--- src/rtl/arbitro_tono_if.sv ---
// rtl/arbitro_tono_if.sv - note sources and tone generator bus for arbitro_tono
// master: the sources/generator side; slave: the arbiter.
interface arbitro_tono_if #(
  parameter int DUR_W = 8
);
  logic             tick;
  logic             contar_libre;
  logic [2:0]       nota_libre;
  logic             req_cancion;
  logic [2:0]       nota_cancion;
  logic [DUR_W-1:0] dur_cancion;
  logic             ack_cancion;
  logic             fin_nota;
  logic             aborto;
  logic [2:0]       nota_salida;
  logic             sonar;
  logic             fuente;
  logic             ocupado;

  modport master (
    output tick, contar_libre, nota_libre, req_cancion, nota_cancion, dur_cancion,
    input  ack_cancion, fin_nota, aborto, nota_salida, sonar, fuente, ocupado
  );

  modport slave (
    input  tick, contar_libre, nota_libre, req_cancion, nota_cancion, dur_cancion,
    output ack_cancion, fin_nota, aborto, nota_salida, sonar, fuente, ocupado
  );
endinterface

--- src/rtl/arbitro_tono.sv ---
// rtl/arbitro_tono.sv - shares one tone generator between free play and the song sequencer
// Free play preempts song notes; song notes are tick-timed and followed by a silent gap.
module arbitro_tono #(
  parameter int DUR_W     = 8,
  parameter int GAP_TICKS = 2
) (
  input  logic          clk,
  input  logic          reset,
  arbitro_tono_if.slave bus
);
  localparam int GAP_W = (GAP_TICKS < 2) ? 1 : $clog2(GAP_TICKS + 1);
  localparam logic [GAP_W-1:0] GAP_LOAD = GAP_W'(GAP_TICKS);
  localparam logic [GAP_W-1:0] GAP_ONE  = GAP_W'(1);
  localparam logic [DUR_W-1:0] DUR_ONE  = DUR_W'(1);

  typedef enum logic [1:0] {
    IDLE     = 2'd0,
    LIBRE    = 2'd1,
    CANCION  = 2'd2,
    SILENCIO = 2'd3
  } state_t;

  state_t           state_q, state_d;
  logic [DUR_W-1:0] cnt_q, cnt_d;
  logic [GAP_W-1:0] gap_q, gap_d;
  logic             ack_q, ack_d;
  logic             fin_q, fin_d;
  logic             aborto_q, aborto_d;
  logic [2:0]       nota_q, nota_d;
  logic             sonar_q, sonar_d;
  logic             fuente_q, fuente_d;
  logic             ocupado_q, ocupado_d;

  always_ff @(posedge clk or posedge reset) begin
    if (reset) begin
      state_q   <= IDLE;
      cnt_q     <= '0;
      gap_q     <= '0;
      ack_q     <= 1'b0;
      fin_q     <= 1'b0;
      aborto_q  <= 1'b0;
      nota_q    <= 3'd0;
      sonar_q   <= 1'b0;
      fuente_q  <= 1'b0;
      ocupado_q <= 1'b0;
    end else begin
      state_q   <= state_d;
      cnt_q     <= cnt_d;
      gap_q     <= gap_d;
      ack_q     <= ack_d;
      fin_q     <= fin_d;
      aborto_q  <= aborto_d;
      nota_q    <= nota_d;
      sonar_q   <= sonar_d;
      fuente_q  <= fuente_d;
      ocupado_q <= ocupado_d;
    end
  end

  always_comb begin
    state_d  = state_q;
    cnt_d    = cnt_q;
    gap_d    = gap_q;
    ack_d    = 1'b0;
    fin_d    = 1'b0;
    aborto_d = 1'b0;
    nota_d   = 3'd0;
    sonar_d  = 1'b0;
    case (state_q)
      IDLE: begin
        if (bus.contar_libre) begin
          state_d = LIBRE;
          nota_d  = bus.nota_libre;
          sonar_d = (bus.nota_libre != 3'd0);
        end else if (bus.req_cancion) begin
          state_d = CANCION;
          ack_d   = 1'b1;
          nota_d  = bus.nota_cancion;
          sonar_d = (bus.nota_cancion != 3'd0);
          cnt_d   = (bus.dur_cancion == '0) ? DUR_ONE : bus.dur_cancion;
        end
      end
      LIBRE: begin
        if (bus.contar_libre) begin
          nota_d  = bus.nota_libre;
          sonar_d = (bus.nota_libre != 3'd0);
        end else begin
          state_d = IDLE;
        end
      end
      CANCION: begin
        nota_d  = nota_q;
        sonar_d = sonar_q;
        // Preemption is checked before tick so a last-tick collision still aborts.
        if (bus.contar_libre) begin
          state_d  = LIBRE;
          aborto_d = 1'b1;
          cnt_d    = '0;
          nota_d   = bus.nota_libre;
          sonar_d  = (bus.nota_libre != 3'd0);
        end else if (bus.tick) begin
          if (cnt_q <= DUR_ONE) begin
            fin_d   = 1'b1;
            cnt_d   = '0;
            nota_d  = 3'd0;
            sonar_d = 1'b0;
            if (GAP_TICKS == 0) begin
              state_d = IDLE;
            end else begin
              state_d = SILENCIO;
              gap_d   = GAP_LOAD;
            end
          end else begin
            cnt_d = cnt_q - DUR_ONE;
          end
        end
      end
      SILENCIO: begin
        if (bus.contar_libre) begin
          state_d = LIBRE;
          gap_d   = '0;
          nota_d  = bus.nota_libre;
          sonar_d = (bus.nota_libre != 3'd0);
        end else if (bus.tick) begin
          if (gap_q <= GAP_ONE) begin
            state_d = IDLE;
            gap_d   = '0;
          end else begin
            gap_d = gap_q - GAP_ONE;
          end
        end
      end
      default: begin
        state_d = IDLE;
        cnt_d   = '0;
        gap_d   = '0;
      end
    endcase
    fuente_d  = (state_d == CANCION) || (state_d == SILENCIO);
    ocupado_d = (state_d != IDLE);
  end

  assign bus.ack_cancion = ack_q;
  assign bus.fin_nota    = fin_q;
  assign bus.aborto      = aborto_q;
  assign bus.nota_salida = nota_q;
  assign bus.sonar       = sonar_q;
  assign bus.fuente      = fuente_q;
  assign bus.ocupado     = ocupado_q;
endmodule
--- src/flat_wrapper.sv ---
// flat-port wrapper written by rule: the top's interface ports become plain ports
module arbitro_tono_flat 
#(
  parameter int DUR_W     = 8,
  parameter int GAP_TICKS = 2
)
  (clk, reset, bus_tick, bus_contar_libre, bus_nota_libre, bus_req_cancion, bus_nota_cancion, bus_dur_cancion, bus_ack_cancion, bus_fin_nota, bus_aborto, bus_nota_salida, bus_sonar, bus_fuente, bus_ocupado);
  arbitro_tono_if #(.DUR_W(DUR_W)) bus_i ();
  input  logic clk;
  input  logic reset;
  input wire logic [$bits(bus_i.tick)-1:0] bus_tick;
  input wire logic [$bits(bus_i.contar_libre)-1:0] bus_contar_libre;
  input wire logic [$bits(bus_i.nota_libre)-1:0] bus_nota_libre;
  input wire logic [$bits(bus_i.req_cancion)-1:0] bus_req_cancion;
  input wire logic [$bits(bus_i.nota_cancion)-1:0] bus_nota_cancion;
  input wire logic [$bits(bus_i.dur_cancion)-1:0] bus_dur_cancion;
  output wire logic [$bits(bus_i.ack_cancion)-1:0] bus_ack_cancion;
  output wire logic [$bits(bus_i.fin_nota)-1:0] bus_fin_nota;
  output wire logic [$bits(bus_i.aborto)-1:0] bus_aborto;
  output wire logic [$bits(bus_i.nota_salida)-1:0] bus_nota_salida;
  output wire logic [$bits(bus_i.sonar)-1:0] bus_sonar;
  output wire logic [$bits(bus_i.fuente)-1:0] bus_fuente;
  output wire logic [$bits(bus_i.ocupado)-1:0] bus_ocupado;
  assign bus_i.tick = bus_tick;
  assign bus_i.contar_libre = bus_contar_libre;
  assign bus_i.nota_libre = bus_nota_libre;
  assign bus_i.req_cancion = bus_req_cancion;
  assign bus_i.nota_cancion = bus_nota_cancion;
  assign bus_i.dur_cancion = bus_dur_cancion;
  assign bus_ack_cancion = bus_i.ack_cancion;
  assign bus_fin_nota = bus_i.fin_nota;
  assign bus_aborto = bus_i.aborto;
  assign bus_nota_salida = bus_i.nota_salida;
  assign bus_sonar = bus_i.sonar;
  assign bus_fuente = bus_i.fuente;
  assign bus_ocupado = bus_i.ocupado;
  arbitro_tono #(.DUR_W(DUR_W), .GAP_TICKS(GAP_TICKS)) u_core (.clk(clk), .reset(reset), .bus(bus_i));
endmodule
--- config.mk ---
export PLATFORM = asap7
export DESIGN_NAME = arbitro_tono_flat
export DESIGN_NICKNAME = d
export VERILOG_FILES = /design/src/rtl/arbitro_tono_if.sv /design/src/rtl/arbitro_tono.sv /design/src/flat_wrapper.sv
export SDC_FILE = /design/constraint.sdc
export NUM_CORES = 1
export LEC_CHECK = 0
export BUFFER_PORTS_ARGS = -buffer_cell BUFx3_ASAP7_75t_R
export CORE_AREA = 1 1 7.4 7.6
export CORNER = TC
export DETAILED_ROUTE_END_ITERATION = 16
export DIE_AREA = 0 0 8.4 8.6
export PLACE_DENSITY = 0.73
export SLEW_MARGIN = 5
export SYNTH_ARGS = -nofsm -noshare
export SYNTH_HDL_FRONTEND = slang
export SYNTH_SLANG_ARGS = --single-unit
--- constraint.sdc ---
# times in ps, capacitances in fF
create_clock -name clk -period 342 [get_ports clk]
set_input_delay 68.4 -clock clk [delete_from_list [all_inputs] [get_ports clk]]
set_output_delay 68.4 -clock clk [all_outputs]
set_load 2 [all_outputs]
==> results.yml, run 1 <==
setup_path:
  path_max_fanout: 9
  cpPeakStageDelay_ps: 102
  crit_chain: "INVx2, OR3x1, AO22x1, AO222x2"
  setup.worst_path.class: "register to register"
  cp.arrival_ps: 299
  crit_path_end_kind: "register"
  cp_data_required_time_ps: 385
  cp-start-kind: "register"
  critPathSlowestCell: "DFFASRHQNx1"
cells_and_area:
  syn_to_final_growth_pct: 25.7
  final_area_um2: 22.1
  diodes: 0
  finalNetCount: 191
  multi_input_area_um2: 8.31
  final_common_cell: "BUFx3"
  fill_cells: 214
  drive_above_1_share_pct: 32.2
  ff_latch_area_um2: 7.58
  final_cell_mix: "27 x BUFx3, 21 x INVx1, 20 x DFFASRHQNx1, 20 x TIEHIx1, 10 x AND3x1"
synth:
  synth-seq-cells: 20
  syn_inst: 124
  synth_fa_ha_area_share_pct: 0
  synth_seq_area_share_pct: 43.2
  avgSynthCellArea_um2: 0.142
  synth_compound_area_share_pct: 23.5
  syn-cell-area_um2: 17.6
  synth_comb_area_leader: "simple AND/OR/NAND/NOR gates"
  yosys.area_share.simple_pct: 23.8
  synth_cell_types: 34
  yosysWarnings: 1
  synthXorXnorAreaFrac_pct: 0
pwr:
  seq_power_share_pct: 44.0
  p_per_area_nw_per_um2: 9240
  leakage_nw: 14.5
  fin_total_pwr_mw: 0.204
  p_comb_share_pct: 36.4
  power.internal_mw: 0.127
  clkPwrFrac_pct: 19.6
  p_sw_mw: 0.0769
  ir_worst_vdd_mv: 1.84
  swShare_pct: 37.7
floorplan:
  placementRows: 24
  fp.coreArea_um2: 41.3
  die_w_um: 8.40
  die_h_um: 8.60
  dieArea_um2: 72.2
  design.portCount: 28
  initial_utilization_pct: 42.5
detailed_routing:
  first_pass_iters: 3
  wirelength_um: 355
  drc: 0
  wl_per_cell_um: 1.62
  viasPerCell: 6.41
  wirelength_m2_um: 127
  ant_nets: 0
  wl_m3_um: 173
  top_layer: "M5"
  wl_m4_um: 38
  drt_iter0_markers: 65
  dr_total_vias: 1403
timing:
  rsz0062_at_grt: "false"
  setup_viol: 0
  layout_min_cycle_time_ps: 256
  finalMaxSlewViolations: 0
  skew_ps: 3.93
  setup_tns_ps: 0
  worst_pin_slew_ps: 164
  hold_violations: 0
  min_period_over_period_pct: 74.8
  max_freq_ghz: 3.91
  maxSlewHeadroom_pct: 48.6
clock_network:
  cts_tree: "done"
  root_buffer: "BUFx2"
  cts_num_sinks: 20
  ctsResizeCount: 0
  clk_latency_ps: 46
  clkSlewWorstSetupHoldPaths_ps: 34
  cts-hold-fix-buffers: 0
  cts_htree_levels: 1
  clockBufferDepth: 2
  cts_buffers: 3
  cts_setup_buffers: 0
flow_run:
  maxCapViolations: 0
place:
  hpwl_um: 285
  place_area_um2: 21.7
  portBuffers: 27
  gp_congestion: 0.517
outcome:
  status: "complete, no violations"
global_route:
  grt_use_total_pct: 6.33
  gr-total-overflow: 0
  grt_start_max_net_pins: 21
  grt_pass1_wl_um: 588
  grt_pass1_vias: 1313
hold_path:
  hp-class: "input port to register"
==> layout make-up <==
type,count,area share (%)
tap,48,6.35
inverter,24,5.16
timing repair buffer,27,10.7
sequential,20,34.4
tie,20,3.97
multi-input combinational,76,37.7
clock buffer,4,1.78
==> registers in the layout, summed over array words and instances, names as in the netlist <==
register	count
u_core.cnt_q	8
u_core.bus.nota_salida	3
u_core.gap_q	2
u_core.bus.aborto	1
u_core.bus.ack_cancion	1
u_core.bus.fin_nota	1
u_core.bus.fuente	1
u_core.bus.ocupado	1
u_core.bus.sonar	1
u_core.state_q	1
==> synth_stat cells <==
cell | instances | area, um^2
INVx1 | 21 | 0.919
DFFASRHQNx1 | 20 | 7.58
AND3x1 | 10 | 0.875
AO221x1 | 8 | 1.17
NOR2x1 | 8 | 0.700
OA211x2 | 7 | 0.816
AND2x2 | 6 | 0.525
OR3x1 | 5 | 0.437
AO22x1 | 4 | 0.525
NAND2x1 | 4 | 0.350
AO21x1 | 3 | 0.262
AO32x1 | 3 | 0.350
AOI21x1 | 2 | 0.233
NAND2x2 | 2 | 0.292
OR4x1 | 2 | 0.204
AND4x1 | 1 | 0.102
AND4x2 | 1 | 0.117
AND5x1 | 1 | 0.117
AO211x2 | 1 | 0.233
AO222x2 | 1 | 0.175
BUFx12f | 1 | 0.262
BUFx2 | 1 | 0.0729
BUFx6f | 1 | 0.146
INVx2 | 1 | 0.0583
INVx3 | 1 | 0.0729
INVx4 | 1 | 0.0875
NAND3x1 | 1 | 0.160
OA21x2 | 1 | 0.102
OAI21x1 | 1 | 0.117
OAI22x1 | 1 | 0.146
OR2x2 | 1 | 0.0875
OR3x2 | 1 | 0.102
OR5x1 | 1 | 0.117
TIEHIx1 | 1 | 0.0437
==> layer usage <==
layer	vias to the layer above	GRT usage, %
M2	763	13.9
M1	518	-
M5	0	2.39
M6	0	0
M3	103	12.4
M7	-	0
M4	19	2.19
==> logic make-up (layout without fill, tap and decap cells) <==
family / count (synthesis) / in the layout
flip-flops: 20 / 20
AND/OR/NAND/NOR: 44 / 44
other: 1 / 20
AO/OA/AOI/OAI: 32 / 32
buffers and inverters: 27 / 55
==> power by group through the flow <==
stage,Combinational (mW),Sequential (mW),Clock [mW]
after CTS,0.0740,0.0894,0.0410
after detailed placement,0.0737,0.0912,0
after floorplan,0.0614,0.0877,0
after global placement,0.0727,0.0907,0
after global routing,0.0778,0.0904,0.0423
final,0.0741,0.0897,0.0400
==> worst max-delay path: cells and delay by family, from the launching register on <==
kind	cells	cell delay, ps
simple gates	1	49
compound gates	2	72
buf+inv	1	29
flops	1	102
==> through the flow <==
step                hold slack [ps]  setup WS (ps)  std cells  util [%]
global route                   35.7           79.6        219      53.4
floorplan                      59.1            103        143         -
CTS                            35.9           86.0        219      53.4
global placement               61.2           97.0        215      52.5
finish                         36.8           86.3        219      53.4
detailed placement             62.6           91.8        215      52.5
==> final timing paths <==
path / start / end / slack [ps] / depth (start not counted)
hold / removal: bus_dur_cancion[7] / u_core.cnt_q[7] / 37 / 2
setup / recovery: u_core.state_q[0] / u_core.cnt_q[3] / 86 / 4
hold reg to reg: u_core.gap_q[0] / u_core.gap_q[0] / 59 / 1
min in group asynchronous: reset / u_core.bus.ack_cancion / 55 / 2
max in group asynchronous: reset / u_core.gap_q[1] / 257 / 2
setup reg to reg: u_core.state_q[0] / u_core.cnt_q[3] / 86 / 4
No activity file was read; power rests on OpenSTA's default activity.
==> run 2: changes to the inputs <==
==> constraint.sdc (replaced) <==
# times in ps, capacitances in fF
create_clock -name clk -period 250 [get_ports clk]
set_input_delay 50 -clock clk [delete_from_list [all_inputs] [get_ports clk]]
set_output_delay 50 -clock clk [all_outputs]
set_load 2 [all_outputs]
==> run 2 against run 1 <==
  * Clock skew increased by 0.32 ps
  * Setup slack got worse by 72 ps
  * First-iteration DRC count increased by 17%
  * Core utilization increased by 1.1 points
  * Cell area increased by 2.0%
  * Flip-flop and latch count unchanged
  * Global-route usage increased by 0.33 points
  * Clock power increased by 39%
  * Highest routed layer unchanged
==> results.yml, run 2 (synthesized netlist as in run 1, its figures left out) <==
detailed_routing:
  viasPerCell: 6.34
  drc: 0
  drt_iter0_markers: 76
  ant_nets: 0
  dr_total_vias: 1421
  wirelength_um: 381
  wl_per_cell_um: 1.70
  first_pass_iters: 3
timing:
  min_period_over_period_pct: 94.2
  maxSlewHeadroom_pct: 47.6
  rsz0062_at_grt: "false"
  max_freq_ghz: 4.25
  worst_pin_slew_ps: 168
  setup_tns_ps: 0
  skew_ps: 4.26
  hold_violations: 0
  finalMaxSlewViolations: 0
  setup_viol: 0
  layout_min_cycle_time_ps: 236
cells_and_area:
  syn_to_final_growth_pct: 28.2
  fill_cells: 218
  finalNetCount: 196
  final_common_cell: "BUFx3"
  regMostFlops: "u_core.cnt_q"
  diodes: 0
  largest_register_ffs: 8
  final_area_um2: 22.5
  drive_above_1_share_pct: 34.1
  final_cell_mix: "32 x BUFx3, 21 x INVx1, 20 x DFFASRHQNx1, 20 x TIEHIx1, 10 x AND3x1"
  final_util_pct: 54.5
setup_path:
  worstReg2RegEnd: "u_core.cnt_q[6]"
  cp-start-kind: "register"
  crit_path_end_kind: "register"
  rr_startpoint: "u_core.state_q[0]"
  path_max_fanout: 13
  setup.worst_path.class: "register to register"
  cp.arrival_ps: 268
  reg2reg_depth: 6
  cp_data_required_time_ps: 282
  r2r_setup_slack_ps: 14
global_route:
  grt_pass1_vias: 1310
  grt_pass1_wl_um: 607
  grt_use_total_pct: 6.67
  grt_start_max_net_pins: 21
  gr-total-overflow: 0
hold_path:
  min_to: "u_core.cnt_q[7]"
  whs_path_depth: 2
  holdCritStartpoint: "bus_dur_cancion[7]"
  hp-class: "input port to register"
clock_network:
  cts_buffers: 3
  root_buffer: "BUFx2"
  clk_latency_ps: 47
  clockBufferDepth: 2
  cts_htree_levels: 1
  cts-hold-fix-buffers: 0
  clkSlewWorstSetupHoldPaths_ps: 36
  cts_num_sinks: 20
  ctsResizeCount: 0
  cts_tree: "done"
  cts_setup_buffers: 0
pwr:
  p_per_area_nw_per_um2: 12800
  p_sw_mw: 0.109
  clkPwrFrac_pct: 19.3
  ir_worst_vdd_mv: 2.76
  fin_total_pwr_mw: 0.288
  power.internal_mw: 0.179
  seq_power_share_pct: 40.3
  leakage_nw: 15.1
  swShare_pct: 37.8
  p_comb_share_pct: 40.4
place:
  gp_congestion: 0.514
  portBuffers: 27
  place_area_um2: 22.1
  hpwl_um: 305
floorplan:
  design.portCount: 28
  fp.coreArea_um2: 41.3
  dieArea_um2: 72.2
  die_h_um: 8.60
  placementRows: 24
  initial_utilization_pct: 42.5
  die_w_um: 8.40
outcome:
  status: "complete, no violations"
flow_run:
  maxCapViolations: 0
-- run 2: cell types whose count changed in the layout (fill, tap and decap cells not counted) --
cell,before,now
BUFx3,27,32
-- run 2: worst max path at each step --
stage / cells past startpoint / slack (ps) / start / end
global placement: 5 / 24 / bus_contar_libre / u_core.cnt_q[1]
CTS: 6 / 16 / u_core.state_q[0] / u_core.cnt_q[6]
floorplan: 6 / 11 / u_core.bus.fuente / u_core.cnt_q[6]
finish: 6 / 14 / u_core.state_q[0] / u_core.cnt_q[6]
detailed placement: 5 / 16 / bus_contar_libre / u_core.cnt_q[1]
global route: 6 / 8 / u_core.state_q[0] / u_core.cnt_q[4]
-- run 2: power groups by stage --
| stage | Sequential, mW | Clock [mW] | Combinational [mW] |
|---|---|---|---|
| global route | 0.117 | 0.0589 | 0.121 |
| global placement | 0.118 | 0 | 0.113 |
| detailed placement | 0.119 | 0 | 0.115 |
| CTS | 0.116 | 0.0562 | 0.115 |
| finish | 0.116 | 0.0556 | 0.117 |
| floorplan | 0.120 | 0 | 0.0839 |
-- run 2: final cells by class --
type | instances | area, um^2 | share of cell area, %
Clock buffer | 4 | 0.394 | 1.75
Multi-Input combinational cell | 76 | 8.31 | 36.9
Timing Repair Buffer | 32 | 2.80 | 12.4
Tie cell | 20 | 0.875 | 3.89
Tap cell | 48 | 1.40 | 6.22
Sequential cell | 20 | 7.58 | 33.7
Inverter | 24 | 1.14 | 5.06
-- run 2: metal layers --
layer / part of all wire [%] / wire length (um) / global-route usage [%] / up-vias
M1: - / - / - / 528
M2: 36 / 137 / 14.8 / 755
M3: 49 / 187 / 13.3 / 116
M4: 11 / 43 / 2.19 / 22
M5: 3.4 / 13 / 2.22 / 0
M6: 0 / 0 / 0 / 0
M7: 0 / 0 / 0 / -
-- run 2: critical path, cell delays in order, from the launching register on --
cell and delay (ps):
DFFASRHQNx1 60, BUFx3 30, NAND2x2 11, OR3x2 45
INVx4 20, AND3x1 29, AO211x2 23
-- run 2: through the flow --
stage	hold WS [ps]	instances	setup WS [ps]
after floorplan	58.8	143	11.5
after detailed placement	62.5	220	16.1
after global placement	61.2	220	23.7
after CTS	16.8	224	16.5
final	17.0	224	14.4
after global routing	14.2	224	8.29
